File: config.mk
export PLATFORM = asap7
export DESIGN_NAME = serial_bit_tx
export DESIGN_NICKNAME = d
export VERILOG_FILES = /design/src/rtl/serial_bit_tx.sv
export SDC_FILE = /design/constraint.sdc
export NUM_CORES = 1
export LEC_CHECK = 0
export BUFFER_PORTS_ARGS = -buffer_cell BUFx3_ASAP7_75t_R
export CORE_ASPECT_RATIO = 1.4
export CORE_UTILIZATION = 55
export CORNER = TC
export DETAILED_ROUTE_END_ITERATION = 7
export GPL_ROUTABILITY_DRIVEN = 0
export PLACE_DENSITY = 0.87
export SLEW_MARGIN = 20
export SYNTH_ARGS = -nofsm -noshare
export SYNTH_HDL_FRONTEND = slang
export SYNTH_SLANG_ARGS = --single-unit
File: constraint.sdc
# times in ps, capacitances in fF
create_clock -name i_clk -period 280 [get_ports i_clk]
set_input_delay 28 -clock i_clk [delete_from_list [all_inputs] [get_ports i_clk]]
set_output_delay 28 -clock i_clk [all_outputs]
set_load 2 [all_outputs]
File: src/rtl/serial_bit_tx.sv
// Framed serial transmitter: start bit, data word, optional even parity, stop bits.
// One bit advances per enabled clock; the line idles low.
module serial_bit_tx #(
  parameter int unsigned DATA_W    = 8,
  parameter bit          MSB_FIRST = 1'b0,
  parameter bit          PARITY_EN = 1'b1,
  parameter int unsigned STOP_BITS = 1
) (
  input  logic              i_clk,
  input  logic              i_clr,
  input  logic              i_enable,
  input  logic              i_valid,
  input  logic [DATA_W-1:0] i_data,
  output logic              o_ready,
  output logic              o_q,
  output logic              o_busy,
  output logic              o_done
);

  localparam int unsigned DataCntW = $clog2(DATA_W + 1);
  // The same counter also times the stop bits, which need up to 3 bits.
  localparam int unsigned CntW     = (DataCntW > 3) ? DataCntW : 3;

  if (STOP_BITS < 1 || STOP_BITS > 4) begin : g_stop_bits_check
    $error("serial_bit_tx: STOP_BITS must be in 1..4, got %0d", STOP_BITS);
  end

  typedef enum logic [2:0] {
    StIdle,
    StStart,
    StData,
    StParity,
    StStop
  } state_e;

  state_e            state_q, state_d;
  logic [DATA_W-1:0] shift_q, shift_d;
  logic [CntW-1:0]   cnt_q, cnt_d;
  logic              par_q, par_d;
  logic              q_q, q_d;
  logic              busy_q, busy_d;
  logic              done_q, done_d;

  logic              next_bit;
  logic [DATA_W-1:0] shift_adv;

  // The next data bit to send always sits at the outgoing end of the shift register.
  assign next_bit  = MSB_FIRST ? shift_q[DATA_W-1] : shift_q[0];
  assign shift_adv = MSB_FIRST ? (shift_q << 1) : (shift_q >> 1);

  assign o_ready = (state_q == StIdle) & i_enable & ~i_clr;

  always_comb begin
    state_d = state_q;
    shift_d = shift_q;
    cnt_d   = cnt_q;
    par_d   = par_q;
    q_d     = q_q;
    busy_d  = busy_q;
    done_d  = 1'b0;

    case (state_q)
      StIdle: begin
        if (i_valid && o_ready) begin
          state_d = StStart;
          shift_d = i_data;
          par_d   = ^i_data;
          cnt_d   = '0;
          q_d     = 1'b1;
          busy_d  = 1'b1;
        end
      end
      StStart: begin
        if (i_enable) begin
          state_d = StData;
          q_d     = next_bit;
          shift_d = shift_adv;
          cnt_d   = CntW'(1);
        end
      end
      StData: begin
        if (i_enable) begin
          if (cnt_q == CntW'(DATA_W)) begin
            if (PARITY_EN) begin
              state_d = StParity;
              q_d     = par_q;
            end else begin
              state_d = StStop;
              q_d     = 1'b0;
              cnt_d   = CntW'(1);
            end
          end else begin
            q_d     = next_bit;
            shift_d = shift_adv;
            cnt_d   = cnt_q + CntW'(1);
          end
        end
      end
      StParity: begin
        if (i_enable) begin
          state_d = StStop;
          q_d     = 1'b0;
          cnt_d   = CntW'(1);
        end
      end
      StStop: begin
        if (i_enable) begin
          if (cnt_q == CntW'(STOP_BITS)) begin
            state_d = StIdle;
            q_d     = 1'b0;
            busy_d  = 1'b0;
            done_d  = 1'b1;
            cnt_d   = '0;
          end else begin
            cnt_d = cnt_q + CntW'(1);
          end
        end
      end
      default: begin
        state_d = StIdle;
        q_d     = 1'b0;
        busy_d  = 1'b0;
      end
    endcase
  end

  always_ff @(posedge i_clk or posedge i_clr) begin
    if (i_clr) begin
      state_q <= StIdle;
      shift_q <= '0;
      cnt_q   <= '0;
      par_q   <= 1'b0;
      q_q     <= 1'b0;
      busy_q  <= 1'b0;
      done_q  <= 1'b0;
    end else begin
      state_q <= state_d;
      shift_q <= shift_d;
      cnt_q   <= cnt_d;
      par_q   <= par_d;
      q_q     <= q_d;
      busy_q  <= busy_d;
      done_q  <= done_d;
    end
  end

  assign o_q    = q_q;
  assign o_busy = busy_q;
  assign o_done = done_q;

endmodule

# == Yosys cells after proc, flatten, opt, wreduce, memory -nomap -nowiden ==
# Cells that the tools add are included.
# totals
reg_bits,19
elab_cells,72
input_bits,12
output_inout_bits,4
# op_classes
bitwise,4
eq_ne,15
reduce_logical,13
add_sub_neg,1
n_mux,32
# ops
op,n
8-bit 2-to-1 mux,4
4-bit 2-to-1 mux,6
8-bit one-hot mux with 3 select lines,1
3-bit 2-to-1 mux,7
4-bit one-hot mux with 4 select lines,1
3-bit one-hot mux with 5 select lines,1
"2-bit inequality test, second input constant",7
6-bit AND reduction,2
1-bit 2-to-1 mux,10
8-bit parity,1
7-bit AND reduction,1
"3-bit by 2-bit == test with 1-bit output, second input constant",2
1-bit one-hot mux with 5 select lines,1
5-bit AND reduction,1
"4-bit by 1-bit adder with 4-bit output, second input constant",1
"4-bit by 1-bit == test with 1-bit output, second input constant",1
"4-bit == test, second input constant",1
"2-bit by 1-bit inequality test with 1-bit output, second input constant",2
4-bit AND reduction,1
4-bit nonzero test,1
"3-bit by 1-bit == test with 1-bit output, second input constant",1
"3-bit == test, second input constant",1
3-bit logical NOT,1
1-bit one-hot mux with 3 select lines,1
7 further kinds,9

# == Longest topological paths before layout ==
# Gate-level depths: netlist of run 1.
# logic_depth
word_depth,6
depth_mapped,7
depth_no_buf,5

# == Worst setup path after synthesis of run 1 ==
# No wires, ideal clock.
# synth_timing
path_kind,register -> register
startpoint,reg cnt_q[0]
endpoint,reg cnt_q[1]
n_path_buf,0
setup_slack_ps,15.4
required_ps,251.9
arrival_time_ps,236.5
setup_ps,28.1
path_stages_with_launch,6
synth_period_minus_slack_ps,264.6
cell_sequence,DFFASRHQNx1 INVx2 OR4x2 AO221x2 OA211x2 OAI22x1
# synth_via
elab_chain_cells,4
word_cells_on_any_way,10
classes_between,add/sub (1); eq/ne (3); mux (5); reduce/logical (1)
# synth_rtl
item,line,rtl
"start, declared",38,"logic [CntW-1:0] cnt_q, cnt_d;"
"start signal, assigned",139,cnt_q <= cnt_d;
4-bit by 1-bit adder with 4-bit output or 4-bit by 1-bit == test with 1-bit output (tied branches),"95, 115, 108",
4-bit 2-to-1 mux (on tied branches),"83, 108",
4-bit 2-to-1 mux (on tied branches),"82, 107",
4-bit one-hot mux with 4 select lines,62,case (state_q)
# Parallel ways exist; a longest one is shown, timed or not. The select of a mux whose other input is x is not followed.
# A chain may end at the register's enable or synchronous reset.

# == Worst setup path after layout of run 1 ==
# layout_timing
startpoint,reg state_q[1]
endpoint,reg shift_q[5]
# layout_via
elab_chain_cells,6
word_cells_on_any_way,13
classes_between,eq/ne (6); mux (1); bitwise (2); reduce/logical (4)
# layout_rtl
item,line,rtl
"start, declared",36,"state_e state_q, state_d;"
"start signal, assigned",129,state_q <= StIdle;
"start signal, assigned",137,state_q <= state_d;
3-bit logical NOT,"51, 62",
1-bit AND (2 in series),51,assign o_ready = (state_q == StIdle) & i_enable & ~i_clr;
1-bit logical AND,64,if (i_valid && o_ready) begin
2-bit by 1-bit inequality test with 1-bit output (no source line),n/a,
5-bit AND reduction (no source line),n/a,
"end signal, assigned",138,shift_q <= shift_d;
"end, declared",37,"logic [DATA_W-1:0] shift_q, shift_d;"
# Parallel ways exist; a longest one is shown, timed or not.

==> results.yml, run 1 <==
route:
  wl_m2_um: 114
  vias: 1470
  drtPass1Iterations: 4
  ant_nets: 0
  drt-initial-drc-count: 40
  drc: 0
  avgViaCountPerCell: 6.15
  wirelength_um: 361
  wl_m3_um: 212
  dr_wl_m4_um: 24
  drt-wirelength-per-cell_um: 1.51
timing:
  finalCritPeriodShare: 0.971
  tightest_slew_ps: 77.2
  fin_skew_ps: 4.23
  finalSetupViolCount: 0
  setup_ws_ps: 8.21
  slew_viol_final: 0
  rsz0062_at_grt: "no"
  hold_slack_ps: 4.57
  clock.fmax_mhz: 3680
  fin_crit_ps: 272
  tns_ps: 0
  slew_headroom: 0.759
  hold_viol: 0
clock_tree:
  cts.sinks: 19
  clock_tree.buffer_depth: 2
  cts-resized-gates: 0
  clock-root-buffer: "BUFx2"
  cts_setup_buffers: 0
  ctsHoldBuffers: 1
  cts-buffers-inserted: 3
  cts_tree: "done"
  cts-htree-levels: 1
  clk_latency_ps: 47
  path_clk_slew_ps: 34
yosys:
  synth_flop_cell: "DFFASRHQNx1"
  yosysSeqAreaShare: 0.376
  synth_cell_type_count: 32
  synth_seq_cells: 19
  synth-async-reset-ratio: 1.00
  ys_warn_count: 1
  synth_cells: 146
  syn-cell-area_um2: 19.2
  avgSynthCellArea_um2: 0.131
setup_path:
  crit_arrival_ps: 301
  required_ps: 309
  crit_path_max_fanout: 9
  start_kind: "register"
  path_class: "register to register"
  cp-end-kind: "register"
die:
  row_count: 25
  design.core.area_um2: 33.2
  dieArea_um2: 62.8
  start_util: 0.578
  ios: 16
  die_w_um: 6.99
  fp.dieH_um: 8.98
status:
  status: "finished, final reports clean"
final_layout:
  postLayoutCellArea_um2: 23.6
  finalNonFillerCells: 239
  syn_to_final_growth_pct: 23.4
  diodes: 0
  nets: 202
  fin_util: 0.713
  drive_gt1_frac: 0.344
power:
  powerDensity_nw_per_um2: 22300
  vdd_drop_max_uv: 7860
  p_total_mw: 0.527
  leakage_nw: 16.3
placed_design:
  port_buffers: 15
  dp_hpwl_um: 298
  pre_cts_ws_ps: 14.1
  post_dp_cell_area_um2: 23.1
  placed_cells: 234
grt:
  track_usage: 0.0752
  grt_overflow: 0
  grt_pass1_vias: 1363
  grt_max_degree: 17
  grt_pass1_wl_um: 608
worst_hold_path:
  hp-class: "input pin to asynchronous set/reset pin"
flow_run:
  cap_violations: 0
## routing by layer
metal	GRT usage	part of all wire
M7	0	0
M6	0	0
M5	0.0251	0.030
M4	0.0152	0.066
M3	0.178	0.59
M2	0.141	0.32
## final timing paths
path | start | endpoint | slack, ps | depth (start not counted)
setup / recovery | state_q[1] | shift_q[5] | 8 | 6
hold / removal | i_clr | shift_q[2] | 5 | 3
setup reg to reg | state_q[1] | shift_q[5] | 8 | 6
hold reg to reg | shift_q[1] | shift_q[1] | 57 | 1
max in group asynchronous | i_clr | o_q | 207 | 4
min in group i_clk | i_data[7] | shift_q[7] | 9 | 3
## flip-flops by register name, indices dropped and copies added (netlist names)
register / cells
cnt_q: 4
o_q: 1
state_q: 3
o_busy: 1
o_done: 1
par_q: 1
shift_q: 8
## worst max-delay path: stages, from the launching register on
cell,delay [ps]
DFFASRHQNx1,85
INVx1,22
AND2x2,28
AO22x1,55
NAND2x2,18
BUFx3,30
AOI21x1,15
## cells by family after synthesis
logic type	count (synthesis)	share of synthesized area
AO/OA/AOI/OAI	40	0.232
other	1	0.00228
XOR/XNOR	8	0.0670
AND/OR/NAND/NOR	49	0.238
flip-flops	19	0.376
buffers and inverters	29	0.0845
## cell usage in the layout (no fill, tap or decap), types with 4 or more instances in the layout
| master | n |
|---|---|
| AOI21x1 | 6 |
| DFFASRHQNx1 | 19 |
| OR2x2 | 4 |
| OA21x2 | 5 |
| AND2x2 | 6 |
| INVx1 | 20 |
| TIEHIx1 | 19 |
| BUFx2 | 4 |
| XNOR2x2 | 7 |
| AND4x1 | 4 |
| NAND2x1 | 9 |
| AO21x1 | 16 |
| AND3x1 | 16 |
| BUFx3 | 27 |
## Yosys cell counts (3+ instances only)
cell	instances	area, um^2
AND3x1	16	1.40
DFFASRHQNx1	19	7.20
AND4x1	4	0.408
NOR2x1	3	0.262
OA21x2	5	0.510
XNOR2x2	7	1.12
BUFx3	3	0.262
AO21x1	16	1.40
NAND2x1	9	0.787
INVx1	20	0.875
BUFx2	3	0.219
AOI211x1	3	0.525
OR2x2	4	0.350
AOI21x1	6	0.700
AND2x2	6	0.525
## report_power, final
group | internal (mW) | switching, mW
clock | 0.0260 | 0.0255
combinational | 0.161 | 0.164
sequential | 0.124 | 0.0268
total | 0.311 | 0.217
## cell type report
cell class	instances	area, um^2
timing repair buffer	28	2.43
tie	19	0.831
multi-input combinational	97	10.3
fill	165	9.54
clock buffer	4	0.423
sequential	19	7.20
tap	50	1.46
inverter	22	0.991
No activity file was read; power rests on OpenSTA's default activity.
==> run 2: changes to the inputs <==
--- a/config.mk
+++ b/config.mk
@@ -6,12 +6,12 @@
 export NUM_CORES = 1
 export LEC_CHECK = 0
 export BUFFER_PORTS_ARGS = -buffer_cell BUFx3_ASAP7_75t_R
-export CORE_ASPECT_RATIO = 1.4
+export CORE_ASPECT_RATIO = 1.25
 export CORE_UTILIZATION = 55
 export CORNER = TC
 export DETAILED_ROUTE_END_ITERATION = 7
 export GPL_ROUTABILITY_DRIVEN = 0
-export PLACE_DENSITY = 0.87
+export PLACE_DENSITY = 0.89
 export SLEW_MARGIN = 20
 export SYNTH_ARGS = -nofsm -noshare
 export SYNTH_HDL_FRONTEND = slang
==> results.yml, run 2 (synthesis gave the netlist of run 1 again) <==
final_layout:
  final_cell_mix: "BUFx3 (27), INVx1 (20), DFFASRHQNx1 (19), TIEHIx1 (19)"
  diodes: 0
  drive_gt1_frac: 0.344
  regArea_um2: 7.20
  postLayoutCellArea_um2: 23.5
  nets: 202
  final_common_cell: "BUFx3"
  syn_to_final_growth_pct: 22.8
  fillCellCount: 163
  reg.largest.list: "shift_q x8, cnt_q x4, state_q x3"
  multi_input_area_um2: 10.3
  largest_reg_flops: 8
  top_register: "shift_q"
grt:
  grt_pass1_wl_um: 590
  track_usage: 0.0725
  grt_pass1_vias: 1286
  grt_max_degree: 16
  grt_overflow: 0
clock_tree:
  cts.sinks: 19
  cts_tree: "done"
  cts-buffers-inserted: 3
  clk_latency_ps: 47
  clock_tree.buffer_depth: 2
  clock-root-buffer: "BUFx2"
  cts-htree-levels: 1
  path_clk_slew_ps: 36
timing:
  tightest_slew_ps: 72.0
  slew_viol_final: 0
  clock.fmax_mhz: 3790
  fin_crit_ps: 264
  setup_ws_ps: 16.1
  finalSetupViolCount: 0
  tns_ps: 0
  rsz0062_at_grt: "no"
  hold_viol: 0
  finalCritPeriodShare: 0.942
  fin_skew_ps: 4.57
  slew_headroom: 0.775
placed_design:
  pre_cts_ws_ps: 9.16
  dp_hpwl_um: 289
  post_dp_cell_area_um2: 23.1
  port_buffers: 15
die:
  die_w_um: 7.28
  start_util: 0.564
  design.core.area_um2: 33.9
  fp.dieH_um: 8.60
  row_count: 24
  ios: 16
  dieArea_um2: 62.6
route:
  avgViaCountPerCell: 6.11
  drt-initial-drc-count: 50
  drc: 0
  wl_m3_um: 190
  wl_m2_um: 116
  vias: 1449
  drt-wirelength-per-cell_um: 1.51
  ant_nets: 0
  drtPass1Iterations: 2
  wirelength_um: 357
  dr_wl_m4_um: 41
power:
  powerDensity_nw_per_um2: 21800
  vdd_drop_max_uv: 9570
  leakage_nw: 16.4
  p_total_mw: 0.512
setup_path:
  crit_path_max_fanout: 4
  ff2ff_path_depth: 6
  crit_arrival_ps: 299
  start_kind: "register"
  required_ps: 315
  cp-end-kind: "register"
  path_class: "register to register"
flow_run:
  cap_violations: 0
worst_hold_path:
  hp-class: "input pin to asynchronous set/reset pin"
status:
  status: "finished, final reports clean"
## run 2: cell types whose count changed in the layout (fill, tap and decap cells not counted), sizes merged
cell	before	now
INV	22	23
BUF	32	31
## run 2: routing by layer
metal / up-vias / share of wire / GRT usage
M3: 113 / 0.53 / 0.146
M6: 0 / 0 / 0
M5: 0 / 0.022 / 0.0189
M4: 11 / 0.11 / 0.0200
M1: 562 / - / -
M2: 763 / 0.32 / 0.167
M7: - / 0 / 0
## run 2: cell type report
type	instances	share of cell area
multi-input cells	97	0.437
flip-flops and latches	19	0.306
repair buffers	28	0.107
well taps	48	0.0595
inverters	22	0.0421
tie cells	19	0.0353
clock buffers	3	0.00929
clock inverters	1	0.00372
## run 2: final timing paths
kind                       startpoint    endpoint  slack [ps]
max                          cnt_q[2]  state_q[0]          16
min                             i_clr  state_q[0]           2
max reg2reg                  cnt_q[2]  state_q[0]          16
min reg2reg                shift_q[1]  shift_q[1]          58
max in group asynchronous       i_clr  shift_q[2]         249
min in group i_clk          i_data[7]  shift_q[7]          11
## run 2: worst max-delay path, cell delays in order, from the launching register on
cell	delay, ps
DFFASRHQNx1	70
BUFx3	26
AND4x2	39
AOI211x1	31
AOI211x1	33
AND4x1	35
AO21x1	17
## run 2: repair_timing
item                                   CTS  global route
setup buffers                            0             1
endpoints found under the hold margin    0             0
resized for setup                        0             0
hold buffers                             0             0
setup endpoints to repair                0             2
## run 2: stage by stage
| step | hold WS (ps) | instances | util |
|---|---|---|---|
| global route | 3.17 | 237 | 0.693 |
| floorplan | 48.6 | 164 | - |
| global placement | 58.1 | 232 | 0.680 |
| detailed placement | 58.6 | 232 | 0.680 |
| finish | 1.96 | 237 | 0.693 |
| CTS | 1.89 | 236 | 0.689 |
## run 2: report_power, final
part	leakage, nW	total [mW]	internal, mW	switching (mW)
Clock	0.307	0.0397	0.0129	0.0268
Sequential	3.29	0.151	0.124	0.0271
Combinational	12.8	0.322	0.159	0.162
Total	16.4	0.512	0.296	0.216
==> run 3: changes to the inputs <==
--- a/config.mk
+++ b/config.mk
@@ -7,11 +7,11 @@
 export LEC_CHECK = 0
 export BUFFER_PORTS_ARGS = -buffer_cell BUFx3_ASAP7_75t_R
 export CORE_ASPECT_RATIO = 1.25
-export CORE_UTILIZATION = 55
+export CORE_UTILIZATION = 53
 export CORNER = TC
 export DETAILED_ROUTE_END_ITERATION = 7
 export GPL_ROUTABILITY_DRIVEN = 0
-export PLACE_DENSITY = 0.89
+export PLACE_DENSITY = 0.9
 export SLEW_MARGIN = 20
 export SYNTH_ARGS = -nofsm -noshare
 export SYNTH_HDL_FRONTEND = slang
==> constraint.sdc (replaced) <==
# times in ps, capacitances in fF
create_clock -name i_clk -period 220 [get_ports i_clk]
set_input_delay 22 -clock i_clk [delete_from_list [all_inputs] [get_ports i_clk]]
set_output_delay 22 -clock i_clk [all_outputs]
set_load 2 [all_outputs]
==> results.yml, run 3 (synthesis gave the netlist of run 1 again) <==
status:
  status: "complete, but fails checks"
  violations: "negative setup slack"
clock_tree:
  path_clk_slew_ps: 35
  cts-htree-levels: 1
  clock-root-buffer: "BUFx2"
  cts_tree: "done"
  cts.sinks: 19
  clk_latency_ps: 47
  cts-buffers-inserted: 3
  clock_tree.buffer_depth: 2
timing:
  finalSetupViolCount: 17
  fin_crit_ps: 252
  finalCritPeriodShare: 1.15
  rsz0062_at_grt: "yes"
  fin_skew_ps: 5.07
  hold_slack_ps: 5.20
  slew_headroom: 0.854
  slew_viol_final: 0
  clock.fmax_mhz: 3970
  hold_viol: 0
  tightest_slew_ps: 46.6
  setup_ws_ps: -32.0
  tns_ps: -396
route:
  drtPass1Iterations: 2
  drt-wirelength-per-cell_um: 1.51
  ant_nets: 0
  vias: 1626
  drc: 0
  wirelength_um: 405
  drt-initial-drc-count: 36
  avgViaCountPerCell: 6.07
setup_path:
  cp-end-kind: "register"
  critical-path-slowest-cell: "DFFASRHQNx1"
  crit_family: "compound AO/OA/AOI/OAI gates"
  worst-path-buf-inv: 2
  start_kind: "register"
  ff2ff_path_depth: 6
  slowest_delay_ps: 75
  crit_arrival_ps: 282
  required_ps: 250
  path_common_cell: "AO221x2"
  r2r-end: "cnt_q[2]"
  cp-startpoint: "state_q[2]"
  regToRegSetupSlack_ps: -32
  r2r-start: "state_q[2]"
  worstPathCellList: "BUFx3 -> INVx2 -> AO21x1 -> AO221x2 -> AND5x1 -> AO221x2"
  crit_path_max_fanout: 6
  path_class: "register to register"
worst_hold_path:
  hold_start: "i_data[7]"
  hp-class: "input pin to register"
  holdPathEnd: "shift_q[7]"
  min_path_cells: 3
die:
  start_util: 0.553
  row_count: 24
  dieArea_um2: 64.3
  ios: 16
  fp.dieH_um: 8.72
  die_w_um: 7.38
  design.core.area_um2: 34.6
final_layout:
  drive_gt1_frac: 0.464
  final_common_cell: "BUFx3"
  regArea_um2: 7.20
  final_cell_mix: "BUFx3 (53), INVx1 (19), DFFASRHQNx1 (19), TIEHIx1 (19), AND3x1 (16)"
  largest_reg_flops: 8
  nets: 233
  reg.largest.list: "shift_q x8, cnt_q x4, state_q x3"
  fin_util: 0.779
  syn_to_final_growth_pct: 40.9
  fillCellCount: 155
  multi_input_area_um2: 10.7
  diodes: 0
  postLayoutCellArea_um2: 27.0
  top_register: "shift_q"
power:
  powerDensity_nw_per_um2: 30100
  vdd_drop_max_uv: 14700
  leakage_nw: 21.7
grt:
  grt_pass1_wl_um: 680
  grt.busiest_layer: "M3"
  grt_max_degree: 12
  grt_pass1_vias: 1524
  grt_overflow: 0
  track_usage: 0.0830
  grt_use_m2: 0.166
  m3_usage: 0.188
  m4_usage: 0.0196
placed_design:
  post_dp_cell_area_um2: 25.0
  dp_hpwl_um: 328
  port_buffers: 15
  pre_cts_ws_ps: -32.6
flow_run:
  cap_violations: 0
run 3: area by class of cell:
class                   count  share of cell area
tie cells                  19              0.0308
repair buffers             59               0.202
multi-input cells          97               0.396
well taps                  48              0.0519
inverters                  22              0.0373
flip-flops and latches     19               0.267
clock buffers               4              0.0157
run 3: repair_timing:
action / CTS / global route
cloned: 0 / 0
gates resized for setup: 7 / 4
pin swaps: 18 / 7
hold buffers: 1 / 0
endpoints found under the hold margin: 5 / 0
setup endpoints to repair: 17 / 17
setup buffers: 6 / 5
run 3: where the power goes:
group	internal [mW]	switching (mW)	leakage, nW
logic	0.310	0.248	17.9
registers	0.157	0.0307	3.29
clock network	0.0331	0.0324	0.512
run 3: how the worst max path moves through the flow:
| stage | to | slack (ps) | cells past startpoint |
|---|---|---|---|
| 3_5_place_dp | shift_q[4] | -33 | 6 |
| 4_1_cts | o_ready | -31 | 5 |
| 5_1_grt | o_ready | -36 | 5 |
| 3_3_place_gp | cnt_q[1] | -28 | 5 |
| 6_report | cnt_q[2] | -32 | 6 |
| 2_1_floorplan | cnt_q[1] | -44 | 5 |
run 3: worst min-delay path, cell delays in order:
cell	delay, ps
BUFx3	15
AND4x1	15
AO21x2	20
run 3: per-stage QoR:
| step | power (mW) | cells |
|---|---|---|
| floorplan | 0.531 | 164 |
| global placement | 0.666 | 253 |
| detailed placement | 0.674 | 253 |
| CTS | 0.773 | 263 |
| global route | 0.834 | 268 |
| finish | 0.812 | 268 |
run 3: metal layers:
| layer | vias up | share of wire | wire, um |
|---|---|---|---|
| M1 | 623 | - | - |
| M2 | 886 | 0.32 | 129 |
| M3 | 104 | 0.58 | 235 |
| M4 | 13 | 0.077 | 31 |
| M5 | 0 | 0.022 | 9 |
| M6 | 0 | 0 | 0 |
| M7 | - | 0 | 0 |
